==> src/rtl/noc_pkg.sv <==
// ---------------------------------------------------------------------------
// noc_pkg
//
// Shared definitions for the NoC input-port slice.
//
//   DATA_WIDTH_DEF : default flit width in bits
//   DEST_WIDTH     : width of the destination node index inside a flit
//   DEST_LSB       : bit position of the destination node index
//   hs_state_e     : upstream 4-phase handshake states (IDLE, ACK)
// ---------------------------------------------------------------------------
package noc_pkg;

   localparam int DATA_WIDTH_DEF = 37;

   // Destination node index occupies flit bits [3:0]
   localparam int DEST_WIDTH = 4;
   localparam int DEST_LSB   = 0;

   // IDLE waits for a request; ACK holds the acknowledge until the request drops
   typedef enum logic {
      IDLE = 1'b0,
      ACK  = 1'b1
   } hs_state_e;

endpackage

==> src/rtl/noc_fifo.sv <==
// ---------------------------------------------------------------------------
// noc_fifo
//
// Flit buffer for one NoC input port. Circular buffer of DEPTH entries with
// wrapping read/write pointers, an occupancy counter one bit wider than the
// pointers, registered read data and registered empty/full flags.
//
// The flags are decoded from the occupancy held before each edge, so they
// lag the counter by one cycle: empty falls on the edge after the first
// write, and full falls on the edge after the pop that made room.
//
// Parameters:
//   DATA_WIDTH : flit width
//   DEPTH      : number of entries, power of two, at least 2
//
// Ports:
//   clk     : clock, all state changes on the rising edge
//   reset   : asynchronous active-low reset
//   wr_en   : push wr_data at the tail (caller guarantees full is low)
//   wr_data : flit to push
//   rd_req  : pop request from the downstream routing stage
//   rd_data : registered head flit from the most recent successful pop
//   empty   : registered, high when the buffer holds no flits
//   full    : registered, high when the buffer holds DEPTH flits
// ---------------------------------------------------------------------------
module noc_fifo
   import noc_pkg::*;
#(
   parameter int DATA_WIDTH = DATA_WIDTH_DEF,
   parameter int DEPTH      = 4
) (
   input  logic                  clk,
   input  logic                  reset,
   input  logic                  wr_en,
   input  logic [DATA_WIDTH-1:0] wr_data,
   input  logic                  rd_req,
   output logic [DATA_WIDTH-1:0] rd_data,
   output logic                  empty,
   output logic                  full
);

   localparam int PTR_W = $clog2(DEPTH);
   localparam int CNT_W = PTR_W + 1;

   localparam logic [PTR_W-1:0] PTR_ONE  = PTR_W'(1);
   localparam logic [CNT_W-1:0] CNT_ONE  = CNT_W'(1);
   localparam logic [CNT_W-1:0] CNT_FULL = CNT_W'(DEPTH);

   logic [DATA_WIDTH-1:0] mem_q [DEPTH];

   logic [PTR_W-1:0]      wr_ptr_q, wr_ptr_d;
   logic [PTR_W-1:0]      rd_ptr_q, rd_ptr_d;
   logic [CNT_W-1:0]      count_q, count_d;
   logic [DATA_WIDTH-1:0] rd_data_q, rd_data_d;
   logic                  empty_q, empty_d;
   logic                  full_q, full_d;
   logic                  pop;

   // Because empty lags the counter, it can still read 0 for one cycle after
   // the last flit left; the counter check keeps a pop in that window from
   // underflowing the buffer.
   always_comb begin
      pop       = rd_req && !empty_q && (count_q != '0);

      wr_ptr_d  = wr_ptr_q;
      rd_ptr_d  = rd_ptr_q;
      rd_data_d = rd_data_q;
      count_d   = count_q;

      if (wr_en) begin
         wr_ptr_d = wr_ptr_q + PTR_ONE;
      end

      if (pop) begin
         rd_ptr_d  = rd_ptr_q + PTR_ONE;
         rd_data_d = mem_q[rd_ptr_q];
      end

      case ({wr_en, pop})
         2'b10:   count_d = count_q + CNT_ONE;
         2'b01:   count_d = count_q - CNT_ONE;
         default: count_d = count_q;
      endcase

      empty_d = (count_q == '0);
      full_d  = (count_q == CNT_FULL);
   end

   // Pointer, counter, flag and read-data registers
   always_ff @(posedge clk or negedge reset) begin
      if (!reset) begin
         wr_ptr_q  <= '0;
         rd_ptr_q  <= '0;
         count_q   <= '0;
         rd_data_q <= '0;
         empty_q   <= 1'b1;
         full_q    <= 1'b0;
      end else begin
         wr_ptr_q  <= wr_ptr_d;
         rd_ptr_q  <= rd_ptr_d;
         count_q   <= count_d;
         rd_data_q <= rd_data_d;
         empty_q   <= empty_d;
         full_q    <= full_d;
      end
   end

   // Storage array; contents are don't-care until written, so no reset
   always_ff @(posedge clk) begin
      if (wr_en) begin
         mem_q[wr_ptr_q] <= wr_data;
      end
   end

   assign rd_data = rd_data_q;
   assign empty   = empty_q;
   assign full    = full_q;

endmodule

==> src/rtl/in_port.sv <==
// ---------------------------------------------------------------------------
// in_port
//
// NoC router input port. A 4-phase handshake FSM accepts flits from the
// upstream neighbour's output stage and pushes them into a noc_fifo; the
// downstream routing stage pops them with rdreq.
//
// Handshake: in IDLE a request (inr=1) is accepted on the first edge where
// full=0 -- the flit is written and inw rises on that edge. In ACK, inw
// stays high until inr drops, so a long request still writes one flit.
//
// Optional feature (macro IN_PORT_STATS_EN): adds output flit_cnt, a 16-bit
// wrapping count of accepted flits.
//
// Parameters:
//   DATA_WIDTH : flit width, bits [3:0] carry the destination node index
//   DEPTH      : FIFO entries, power of two, at least 2
//
// Ports:
//   clk       : clock
//   reset     : asynchronous active-low reset
//   inr       : request from upstream
//   data_in   : flit from upstream, valid while inr=1
//   inw       : acknowledge to upstream (registered)
//   rdreq     : read strobe from downstream
//   data_fifo : registered FIFO read data
//   empty     : FIFO holds no flits (registered)
//   full      : FIFO holds DEPTH flits (registered)
//   flit_cnt  : accepted-flit counter (IN_PORT_STATS_EN only)
// ---------------------------------------------------------------------------
module in_port
   import noc_pkg::*;
#(
   parameter int DATA_WIDTH = DATA_WIDTH_DEF,
   parameter int DEPTH      = 4
) (
   input  logic                  clk,
   input  logic                  reset,
   input  logic                  inr,
   input  logic [DATA_WIDTH-1:0] data_in,
   output logic                  inw,
   input  logic                  rdreq,
   output logic [DATA_WIDTH-1:0] data_fifo,
   output logic                  empty,
   output logic                  full
`ifdef IN_PORT_STATS_EN
   ,
   output logic [15:0]           flit_cnt
`endif
);

   hs_state_e state_q, state_d;
   logic      inw_q, inw_d;
   logic      wr_en;
   logic      fifo_full;

   // Handshake next-state: the write strobe fires only on the IDLE->ACK
   // transition, which is what limits each handshake to a single flit.
   always_comb begin
      state_d = state_q;
      inw_d   = inw_q;
      wr_en   = 1'b0;

      case (state_q)
         IDLE: begin
            inw_d = 1'b0;
            if (inr && !fifo_full) begin
               wr_en   = 1'b1;
               inw_d   = 1'b1;
               state_d = ACK;
            end
         end
         ACK: begin
            inw_d = 1'b1;
            if (!inr) begin
               inw_d   = 1'b0;
               state_d = IDLE;
            end
         end
         default: begin
            inw_d   = 1'b0;
            state_d = IDLE;
         end
      endcase
   end

   // Handshake state and registered acknowledge
   always_ff @(posedge clk or negedge reset) begin
      if (!reset) begin
         state_q <= IDLE;
         inw_q   <= 1'b0;
      end else begin
         state_q <= state_d;
         inw_q   <= inw_d;
      end
   end

   assign inw  = inw_q;
   assign full = fifo_full;

   noc_fifo #(
      .DATA_WIDTH (DATA_WIDTH),
      .DEPTH      (DEPTH)
   ) u_fifo (
      .clk     (clk),
      .reset   (reset),
      .wr_en   (wr_en),
      .wr_data (data_in),
      .rd_req  (rdreq),
      .rd_data (data_fifo),
      .empty   (empty),
      .full    (fifo_full)
   );

`ifdef IN_PORT_STATS_EN
   logic [15:0] flit_cnt_q, flit_cnt_d;

   // Counts accepted flits; natural 16-bit overflow gives the 0xFFFF -> 0 wrap
   always_comb begin
      flit_cnt_d = flit_cnt_q;
      if (wr_en) begin
         flit_cnt_d = flit_cnt_q + 16'd1;
      end
   end

   always_ff @(posedge clk or negedge reset) begin
      if (!reset) begin
         flit_cnt_q <= '0;
      end else begin
         flit_cnt_q <= flit_cnt_d;
      end
   end

   assign flit_cnt = flit_cnt_q;
`endif

endmodule

==> config.mk <==
export PLATFORM = ihp-sg13g2
export DESIGN_NAME = in_port
export DESIGN_NICKNAME = d
export VERILOG_FILES = /design/src/rtl/noc_pkg.sv /design/src/rtl/noc_fifo.sv /design/src/rtl/in_port.sv
export SDC_FILE = /design/constraint.sdc
export NUM_CORES = 1
export LEC_CHECK = 0
export ABC_AREA = 1
export BUFFER_PORTS_ARGS = -buffer_cell sg13g2_buf_2
export CORE_UTILIZATION = 40
export CTS_BUF_LIST = sg13g2_buf_8
export DETAILED_ROUTE_END_ITERATION = 8
export PLACE_DENSITY_LB_ADDON = 0.25
export SETUP_SLACK_MARGIN = 0.05
export SLEW_MARGIN = 40
export SYNTH_ARGS = -nofsm -noshare
export SYNTH_HDL_FRONTEND = slang
export SYNTH_SLANG_ARGS = --single-unit
==> constraint.sdc <==
create_clock -name clk -period 0.9 [get_ports clk]
set_input_delay 0.045 -clock clk [delete_from_list [all_inputs] [get_ports clk]]
set_output_delay 0.045 -clock clk [all_outputs]
set_load 0.005 [all_outputs]
==> results by group, run 1 <==
STA
  • Final Setup Violations: 177
  • Fin crit period: 1.09 ns
  • Final TNS setup: -17.93 ns
  • Relative slew slack: 91.1%
  • Max-fanout violation count: 1
  • Fmax: 0.914 GHz
  • Final Worst Setup Slack: -0.194 ns
  • Hold WS: -0.0656 ns
  • Final Hold Viols: 1
  • Setup Skew: 0.00646 ns
  • Max-slew violations: 0
  • RSZ-0062 raised after global routing: yes
  • Period utilization: 122%
  • Worst Tran Pin Value: 0.222 ns

Routing
  • Vias post-DR: 7283
  • Routed Antenna Nets: 0
  • DRT iter0 DRCs: 282
  • Wire per inst: 22.5 um
  • Drt first pass iters: 4
  • DRT Wirelength: 31200 um
  • Routed vias/inst: 5.24
  • Final routed DRC violation total: 0

Clock tree
  • CTS tree: done
  • Sinks on Clock Net: 195
  • Skew-Pair Late Insertion Delay: 0.31 ns
  • Root Driver: buf_8
  • Total CTS buffers: 49
  • H-tree depth: 5
  • CTS max path bufs: 3
  • Clock-pin transition on the worst setup and hold timing paths: 0.03 ns

Floorplan
  • TAP cells: 0
  • Die width: 239 um
  • Core area: 0.0407 mm2
  • Initial Utilization: 40.7%
  • I/O pin count: 81
  • Die area: 0.0569 mm2
  • Rows: 53
  • Die height: 239 um

Layout
  • Layout Utilization: 57.7%
  • FF/Latch Area: 0.00956 mm2
  • Filler cells: 2080
  • Area grow syn2layout: 41.5%
  • Fin nets: 1429
  • Antenna Cells: 0
  • Multi-input logic area: 0.00549 mm2
  • Layout cell share with drive strength beyond 1: 22.4%

Logic synthesis
  • Syn Area/Cell: 17.0 um2
  • Most frequent cell after synthesis: dfrbpq_1
  • Post-synthesis sequential area ratio: 57.6%
  • Syn Inst Count: 974
  • Ys flop type: dfrbpq_1
  • Yosys warns: 1
  • Synth area leaders: dfrbpq_1 58%, o21ai_1 10%, nand2_1 8.5%, nand2b_1 4.1%, buf_8 2.8%
  • Synth Cell Area: 0.0166 mm2
  • Yosys reg bits: 195
  • Count of different cell masters after synthesis: 22
  • Share of the synthesized area in the top cell type: 57.6%
  • Post-synth top cells: 195 x dfrbpq_1, 194 x nand2_1, 187 x o21ai_1
  • Largest area contributor in the netlist: dfrbpq_1

Critical path
  • Arr. time, crit path: 1.25 ns
  • Startpoint Class: register
  • Worst r2r src: inw
  • Critical path class: register to register
  • Worst R2R Setup Slack: -0.19 ns
  • CP startpoint: inw
  • CP required: 1.06 ns
  • Crit end category: register
  • CP Max Fanout: 8

Global route
  • First-pass GRT wire length: 47300 um
  • Grt Metal3 use: 11.4%
  • GR peak layer: Metal2
  • GR Layer Usage Metal4: 0%
  • Vias in the first global route: 7446
  • Total GRT Usage: 7.04%
  • Grt ovf: 0
  • Largest net degree at the start of global routing: 17
  • Metal2 usage: 17.4%
  • Initial antenna violation count: 0

Power
  • PwrDens: 1630 mW/mm2
  • Leakage: 1.30 uW
  • Max VDD drop: 41400 uV

Flow run
  • Max cap viols: 0

Min path
  • Min-delay worst type: input port to register
  • Hold_sp: data_in[11]

Outcome
  • Failing checks: hold timing, fanout limit, setup timing
  • Status: finished, violations left

Place
  • HPWL after detailed placement: 21800 um
  • Input/output buffers: 80
  • Gpl congestion: 0.476
-- worst paths after layout --
kind / to / cells past startpoint
worst max-delay path: u_fifo.mem_q[3][36] / 6
worst min register to register: u_fifo.mem_q[1][23] / 2
min in group asynchronous: u_fifo.rd_data[3] / 1
max in group asynchronous: u_fifo.rd_data[11] / 2
worst max register to register: u_fifo.mem_q[3][36] / 6
worst min-delay path: u_fifo.mem_q[0][11] / 3
-- report_power, final --
group	switching, uW	internal (uW)	total, uW
Combinational	5510	7710	13200
Sequential	1280	17200	18500
Clock	2440	4000	6440
-- layout make-up --
cell class / count / area share [%]
inverters: 85 / 2.05
tie cells: 148 / 4.58
clock buffers: 49 / 4.93
flip-flops and latches: 195 / 40.7
repair buffers: 285 / 24.2
clock inverters: 4 / 0.0928
multi-input cells: 624 / 23.4
-- stage by stage --
stage	total power, uW	setup WS, ns	instance area [um2]	cells
floorplan	24600	-0.0284	17800	1121
global placement	28200	-0.167	19200	1281
detailed placement	28400	-0.180	19200	1281
CTS	36900	-0.152	22200	1380
global route	40200	-0.276	23500	1390
finish	38200	-0.194	23500	1390
-- routing by layer --
layer	up-vias	wire, um
Metal3	82	13400
Metal2	3206	17400
Metal4	0	451
Metal1	3995	-
Metal5	-	0
-- layout by cell type (no fill, tap or decap), types with 30 or more instances in the layout --
master         count
a21oi_1           36
a22oi_1           37
and2_1            38
buf_1             30
buf_16            55
buf_2             93
buf_8            104
dfrbpq_1         193
dlygate4sd3_1     37
inv_1             87
nand2_1          161
nand2_2           33
nand2b_1          74
nor2_1            37
o21ai_1          187
tiehi            148
-- sequential cells by signal, summed over array words and instances (netlist names) --
signal and flops:
u_fifo.mem_q 148, u_fifo.rd_data 37, u_fifo.count_q 3, u_fifo.rd_ptr_q 2
u_fifo.wr_ptr_q 2, inw 1, u_fifo.empty 1, u_fifo.full 1
-- worst max-delay path, stage by stage (launching register included) --
cell      delay [ns]
dfrbpq_2        0.18
nor3_2          0.18
nand3_1         0.12
buf_2           0.14
buf_16          0.11
buf_8           0.08
o21ai_1         0.12
-- cells by family after synthesis --
family | count (synthesis) | synth area share (%)
AND/OR/NAND/NOR | 355 | 16.9
AO/OA/AOI/OAI | 264 | 14.9
flip-flops | 195 | 57.6
buffers and inverters | 154 | 10.1
XOR/XNOR | 5 | 0.438
other | 1 | 0.0438
-- repair_timing --
item	CTS	global route
setup buffers	11	9
gates resized for setup	108	108
setup endpoints to repair	190	191
hold buffers	35	2
pin swaps	40	46
hold endpoints to repair	128	5
(Power assumes the default switching activity.)
==> run 2, diff against run 1 <==
Settings changed: CORE_MARGIN set to 22, GPL_TIMING_DRIVEN set to 0.
==> results by group, run 2 (synthesis gave the netlist of run 1 again) <==
STA
  • Fin crit period: 1.16 ns (+0.0635 ns)
  • Relative slew slack: 87.9% (-3.3 points)
  • Setup Skew: 0.00714 ns (+0.000685 ns)
  • Period utilization: 129% (+7.1 points)
  • Fmax: 0.864 GHz (-5.5%)
  • Final Setup Violations: 190 (+7.3%)
  • RSZ-0062 raised after global routing: yes
  • Max-slew violations: 0 (unchanged)
  • Max-fanout violation count: 1 (unchanged)
  • Final Hold Viols: 0 (-1)
  • Final TNS setup: -33.52 ns (-15.59 ns)
  • Worst Tran Pin Value: 0.304 ns (+0.0817 ns)
  • Hold WS: 0.0221 ns (+0.0878 ns)
  • Final Worst Setup Slack: -0.258 ns (-0.0635 ns)

Critical path
  • Critical path class: register to register
  • CP Max Fanout: 8 (unchanged)
  • End of the worst register-to-register path: u_fifo.mem_q[0][24]
  • Worst R2R Setup Slack: -0.26 ns (-0.06 ns)
  • Worst r2r src: inw
  • Arr. time, crit path: 1.32 ns (+0.07 ns)
  • CP required: 1.06 ns (about the same)
  • R2R depth: 9 (+3)
  • Crit end category: register
  • Startpoint Class: register

Outcome
  • Status: finished, violations left
  • Failing checks: fanout limit, setup timing

Min path
  • WHS Endpoint: u_fifo.wr_ptr_q[0]
  • Hold path cells: 5 (+2)
  • Hold_sp: inr
  • Min-delay worst type: input port to register

Routing
  • DRT Wirelength: 42700 um (+37%)
  • Vias post-DR: 7895 (+8.4%)
  • Wire per inst: 30.2 um (+34%)
  • Drt first pass iters: 4 (unchanged)
  • Routed vias/inst: 5.58 (+6.6%)
  • DRT iter0 DRCs: 485 (+72%)
  • Routed Antenna Nets: 0 (unchanged)
  • Final routed DRC violation total: 0 (unchanged)

Floorplan
  • TAP cells: 0 (unchanged)
  • I/O pin count: 81 (unchanged)
  • Die width: 248 um (+3.8%)
  • Rows: 53 (unchanged)
  • Core area: 0.0407 mm2 (unchanged)
  • Die area: 0.0613 mm2 (+7.7%)
  • Initial Utilization: 40.7% (unchanged)
  • Die height: 248 um (+3.8%)

Place
  • Input/output buffers: 80 (unchanged)
  • Placed cell count: 1273 (-0.62%)
  • HPWL after detailed placement: 30200 um (+39%)
  • Gpl congestion: 0.492 (+3.3%)
  • Post-Place Worst Slack: -0.785 ns (-0.605 ns)

Power
  • Internal: 29300 uW (+1.2%)
  • Final Power: 39700 uW (+4.1%)
  • P_sw: 10500 uW (+13%)
  • Comb power frac: 36.6% (+2.0 points)
  • Clk pwr share: 16.5% (-0.4 points)
  • Sw frac: 26.3% (+2.1 points)
  • Max VDD drop: 59600 uV (+44%)
  • Leakage: 1.25 uW (-3.5%)
  • PwrDens: 1600 mW/mm2 (-1.5%)
  • Flop pwr share: 46.9% (-1.6 points)

Flow run
  • Max cap viols: 0 (unchanged)

Global route
  • Grt Metal3 use: 14.3% (+2.9 points)
  • Total GRT Usage: 9.19% (+2.2 points)
  • First-pass GRT wire length: 62300 um (+32%)
  • Vias in the first global route: 8067 (+8.3%)
  • Metal2 usage: 23.2% (+5.9 points)
  • GR Layer Usage Metal4: 0.250% (+0.25 points)
  • Grt ovf: 0 (unchanged)
  • Largest net degree at the start of global routing: 17 (unchanged)
  • Initial antenna violation count: 0 (unchanged)
  • GR peak layer: Metal2

Layout
  • FF/Latch Area: 0.00956 mm2 (about the same)
  • Multi-input logic area: 0.00563 mm2 (+2.6%)
  • Fin nets: 1453 (+1.7%)
  • Post-Layout Cell Count: 1414 (+1.7%)
  • Most frequent cells in the layout: 192 x dfrbpq_1, 187 x o21ai_1, 148 x tiehi
  • Antenna Cells: 0 (unchanged)
  • Commonest non-fill, non-tap cell in the layout: dfrbpq_1
  • Area grow syn2layout: 49.6%
  • Layout cell share with drive strength beyond 1: 26.9% (+4.5 points)
  • Max FFs per register: 148 (unchanged)
  • Filler cells: 1948 (-6.3%)
  • Largest reg by FF count: u_fifo.mem_q

Clock tree
  • Skew-Pair Late Insertion Delay: 0.31 ns (about the same)
  • Sinks on Clock Net: 195 (unchanged)
  • CTS max path bufs: 3 (unchanged)
  • H-tree depth: 5 (unchanged)
  • CTS tree: done
  • Clock-pin transition on the worst setup and hold timing paths: 0.03 ns (about the same)
  • Total CTS buffers: 49 (unchanged)
  • Root Driver: buf_8
==> run 2: worst max path at each step <==
| stage | slack [ns] | endpoint | start | cells after the start |
|---|---|---|---|---|
| after global routing | -0.36 | u_fifo.mem_q[0][24] | inw | 9 |
| after CTS | -0.24 | u_fifo.mem_q[2][33] | inw | 9 |
| after global placement | -0.24 | u_fifo.rd_data[32] | u_fifo.count_q[0] | 6 |
| after detailed placement | -0.79 | u_fifo.rd_data[7] | u_fifo.count_q[0] | 8 |
| final | -0.26 | u_fifo.mem_q[0][24] | inw | 9 |
| after floorplan | -0.03 | u_fifo.mem_q[1][14] | inw | 7 |
==> run 2: layout make-up <==
class,instances,area share [%]
clock inverters,4,0.0878
repair buffers,247,20.7
flip-flops and latches,195,38.6
tie cells,148,4.33
plain buffers,62,7.06
clock buffers,49,4.66
inverters,85,1.90
multi-input cells,624,22.7
==> run 2: power groups by stage <==
stage               combinational [uW]  sequential (uW)  clock [uW]
floorplan                         6330            18200           0
global placement                  9120            18400           0
detailed placement                9910            18500           0
CTS                              13900            18500        6510
global route                     15700            18900        6890
finish                           14500            18700        6540
==> run 2: per-layer routing <==
metal	wire (um)	part of all wire, %
Metal5	41	0.096
Metal2	22800	53
Metal4	1730	4.1
Metal3	18100	42
==> run 2: worst max-delay path, cell delays in order, from the launching register on <==
cell and delay (ns):
dfrbpq_2 0.18, nor3_2 0.11, buf_8 0.10, nand3_1 0.08, buf_4 0.10, buf_16 0.08
buf_16 0.08, buf_16 0.08, buf_16 0.07, o21ai_1 0.12
==> run 2: repair_timing <==
action	CTS	global route
setup endpoints to repair	191	191
resized for setup	359	61
pin swaps	39	32
hold buffers	37	1
hold endpoints to repair	146	1
setup buffers	44	18
==> run 2: metrics by stage <==
| step | area (um2) | util (%) |
|---|---|---|
| finish | 24800 | 60.9 |
| global route | 24800 | 60.9 |
| CTS | 24200 | 59.6 |
| detailed placement | 19100 | 46.9 |
| global placement | 18500 | 45.6 |
| floorplan | 17800 | - |
==> run 3, diff against run 2 <==
Settings changed: CORE_UTILIZATION 40 to 54, MAX_ROUTING_LAYER set to Metal4, SYNTH_HIERARCHICAL set to 1.
==> results by group, run 3 <==
Layout
  • Fin nets: 1487 (+2.3%)
  • Layout cell share with drive strength beyond 1: 28.8% (+1.9 points)
  • Area grow syn2layout: 54.8%
  • Most frequent cells in the layout: 191 x dfrbpq_1, 185 x o21ai_1, 148 x tiehi
  • Antenna Cells: 0 (unchanged)
  • Post-Layout Cell Count: 1448 (+2.4%)
  • Layout Utilization: 84.4% (+23 points)
  • Filler cells: 834 (-57%)
  • Max FFs per register: 148 (unchanged)
  • Post-Layout Inst Area: 0.0257 mm2 (+3.5%)
  • Commonest non-fill, non-tap cell in the layout: dfrbpq_1
  • Largest reg by FF count: u_fifo/mem_q

Power
  • Final Power: 43600 uW (+9.6%)
  • PwrDens: 1700 mW/mm2 (+5.9%)
  • Max VDD drop: 34400 uV (-42%)
  • Leakage: 0.628 uW (-50%)

Clock tree
  • Root Driver: buf_8
  • Clock-pin transition on the worst setup and hold timing paths: 0.03 ns (about the same)
  • Total CTS buffers: 49 (unchanged)
  • H-tree depth: 5 (unchanged)
  • Skew-Pair Late Insertion Delay: 0.32 ns (about the same)
  • Sinks on Clock Net: 195 (unchanged)
  • CTS max path bufs: 3 (unchanged)
  • CTS tree: done

Floorplan
  • TAP cells: 0 (unchanged)
  • Die height: 219 um (-11%)
  • Rows: 46 (-13%)
  • I/O pin count: 81 (unchanged)
  • Die area: 0.0480 mm2 (-22%)
  • Die width: 219 um (-11%)
  • Initial Utilization: 54.5% (+14 points)
  • Core area: 0.0304 mm2 (-25%)

Place
  • Cell Area, Placed: 0.0191 mm2 (+0.17%)
  • HPWL after detailed placement: 28500 um (-5.6%)
  • Input/output buffers: 80 (unchanged)
  • Gpl congestion: 0.633 (+29%)
  • Placed cell count: 1274 (+0.079%)

Logic synthesis
  • Syn Inst Count: 975 (+0.10%)
  • Yosys reg bits: 195 (unchanged)
  • Synth Cell Area: 0.0166 mm2 (about the same)
  • Share of the synthesized area in the top cell type: 57.7% (about the same)
  • Mux cell area share after synthesis: 0.110% (+0.11 points)
  • Count of different cell masters after synthesis: 26 (+18%)
  • Synth area leaders: dfrbpq_1 58%, o21ai_1 10%, nand2_1 8.5%, buf_8 4.3%, nand2b_1 4.1%
  • Xor-xnor portion of the synthesized cell area: 0.438% (about the same)
  • Compound-Gate Fraction of Synth Area: 14.7% (-0.16 points)
  • Simple-Gate Fraction of Synth Area: 17.2% (+0.31 points)
  • Syn Area/Cell: 17.0 um2 (-0.12%)
  • Largest area contributor in the netlist: dfrbpq_1
  • Largest family of logic cells by synthesized area: simple AND/OR/NAND/NOR gates
  • Post-synthesis sequential area ratio: 57.7% (about the same)
  • Ys flop type: dfrbpq_1
  • Post-synth top cells: 195 x dfrbpq_1, 195 x nand2_1, 185 x o21ai_1
  • Yosys warns: 4 (+3)

Global route
  • First-pass GRT wire length: 69100 um (+11%)
  • Initial antenna violation count: 0 (unchanged)
  • Grt ovf: 0 (unchanged)
  • Largest net degree at the start of global routing: 17 (unchanged)
  • Metal2 usage: 34.4% (+11 points)
  • Vias in the first global route: 8719 (+8.1%)
  • Total GRT Usage: 18.1% (+8.9 points)
  • Grt Metal3 use: 18.0% (+3.7 points)
  • GR Layer Usage Metal4: 2.02% (+1.8 points)
  • GR peak layer: Metal2

STA
  • Final Setup Violations: 189 (-0.53%)
  • Period utilization: 141% (+13 points)
  • Final TNS setup: -47.25 ns (-13.73 ns)
  • Fmax: 0.787 GHz (-8.9%)
  • Relative slew slack: 88.4% (+0.48 points)
  • Final Hold Viols: 0 (unchanged)
  • Fin crit period: 1.27 ns (+0.113 ns)
  • Worst Tran Pin Value: 0.292 ns (-0.0119 ns)
  • Final Worst Setup Slack: -0.371 ns (-0.113 ns)
  • Setup Skew: 0.00816 ns (+0.00102 ns)
  • RSZ-0062 raised after global routing: yes
  • Max-slew violations: 0 (unchanged)
  • Max-fanout violation count: 1 (unchanged)

Critical path
  • Worst r2r src: u_fifo/full
  • Worst R2R Setup Slack: -0.37 ns (-0.11 ns)
  • CP Max Fanout: 8 (unchanged)
  • Crit end category: register
  • Critical path class: register to register
  • End of the worst register-to-register path: u_fifo/mem_q[2][27]
  • CP required: 1.05 ns (about the same)
  • Startpoint Class: register
  • R2R depth: 10 (+1)
  • Arr. time, crit path: 1.42 ns (+0.10 ns)

Routing
  • Vias post-DR: 9716 (+23%)
  • Metal4 WL: 7840 um (+350%)
  • Drt first pass iters: 5 (+1)
  • DRT Metal2 WL: 26700 um (+17%)
  • Routed Antenna Nets: 0 (unchanged)
  • DR WL Metal3: 21600 um (+19%)
  • DRT Wirelength: 56200 um (+31%)
  • DRT iter0 DRCs: 1031 (+110%)
  • Final routed DRC violation total: 0 (unchanged)
  • Routed vias/inst: 6.71 (+20%)
  • Wire per inst: 38.8 um (+28%)

Min path
  • Hold_sp: data_in[24]
  • Min-delay worst type: input port to register
  • Hold path cells: 3 (-2)
  • WHS Endpoint: u_fifo/mem_q[2][24]

Outcome
  • Failing checks: fanout limit, setup timing
  • Status: finished, violations left

Flow run
  • Max cap viols: 0 (unchanged)
## run 3: critical path, stage by stage, from the launching register on
cell and delay [ns]:
dfrbpq_2 0.18, nor3_2 0.11, buf_8 0.11, inv_8 0.02
nor2_2 0.09, nand2_2 0.09, buf_8 0.10, buf_16 0.09
buf_16 0.08, buf_16 0.08, o21ai_1 0.16
## run 3: metal layers
metal / part of all wire, % / up-vias
Metal1: - / 4114
Metal5: 0 / -
Metal3: 38 / 897
Metal2: 48 / 4705
Metal4: 14 / 0
## run 3: cell families after synthesis
family,Yosys count
simple gates,359
xor+xnor,5
buf+inv,153
other cells,1
flops,195
mux,1
compound gates,261
## run 3: repair_timing
action | 4_1_cts | 5_1_grt
pin swaps | 65 | 59
hold endpoints to repair | 147 | 0
setup buffers | 53 | 44
hold buffers | 37 | 0
setup endpoints to repair | 196 | 190
resized for setup | 342 | 124
## run 3: metrics by stage
step	setup WS (ns)	hold WS, ns
2_1_floorplan	-0.0265	0.136
3_3_place_gp	-0.155	0.231
3_5_place_dp	-0.754	0.239
4_1_cts	-0.285	-0.0280
5_1_grt	-0.444	-0.0188
6_report	-0.371	0.0102
## run 3: power breakdown
group | internal [uW] | switching, uW | total (uW)
Combinational | 9430 | 8290 | 17700
Clock | 4010 | 2690 | 6700
Sequential | 17300 | 1850 | 19100
## run 3: cell type report
class                   count  area (um2)  share of cell area, %
flip-flops and latches    195        9560                   37.3
multi-input cells         626        5700                   22.2
repair buffers            276        5610                   21.9
plain buffers              65        2040                   7.94
clock buffers              49        1160                   4.51
tie cells                 148        1070                   4.19
inverters                  85         492                   1.92
clock inverters             4        21.8                 0.0849
## run 3: how the worst max path moves through the flow
stage                 startpoint             endpoint  slack (ns)  depth (start not counted)
3_3_place_gp                 inw  u_fifo/mem_q[3][29]       -0.15                          7
6_report             u_fifo/full  u_fifo/mem_q[2][27]       -0.37                         10
2_1_floorplan                inw  u_fifo/mem_q[0][10]       -0.03                          8
5_1_grt              u_fifo/full  u_fifo/mem_q[2][27]       -0.44                         10
3_5_place_dp   u_fifo/count_q[2]   u_fifo/rd_data[36]       -0.75                          7
4_1_cts                      inw  u_fifo/mem_q[3][24]       -0.28                          9
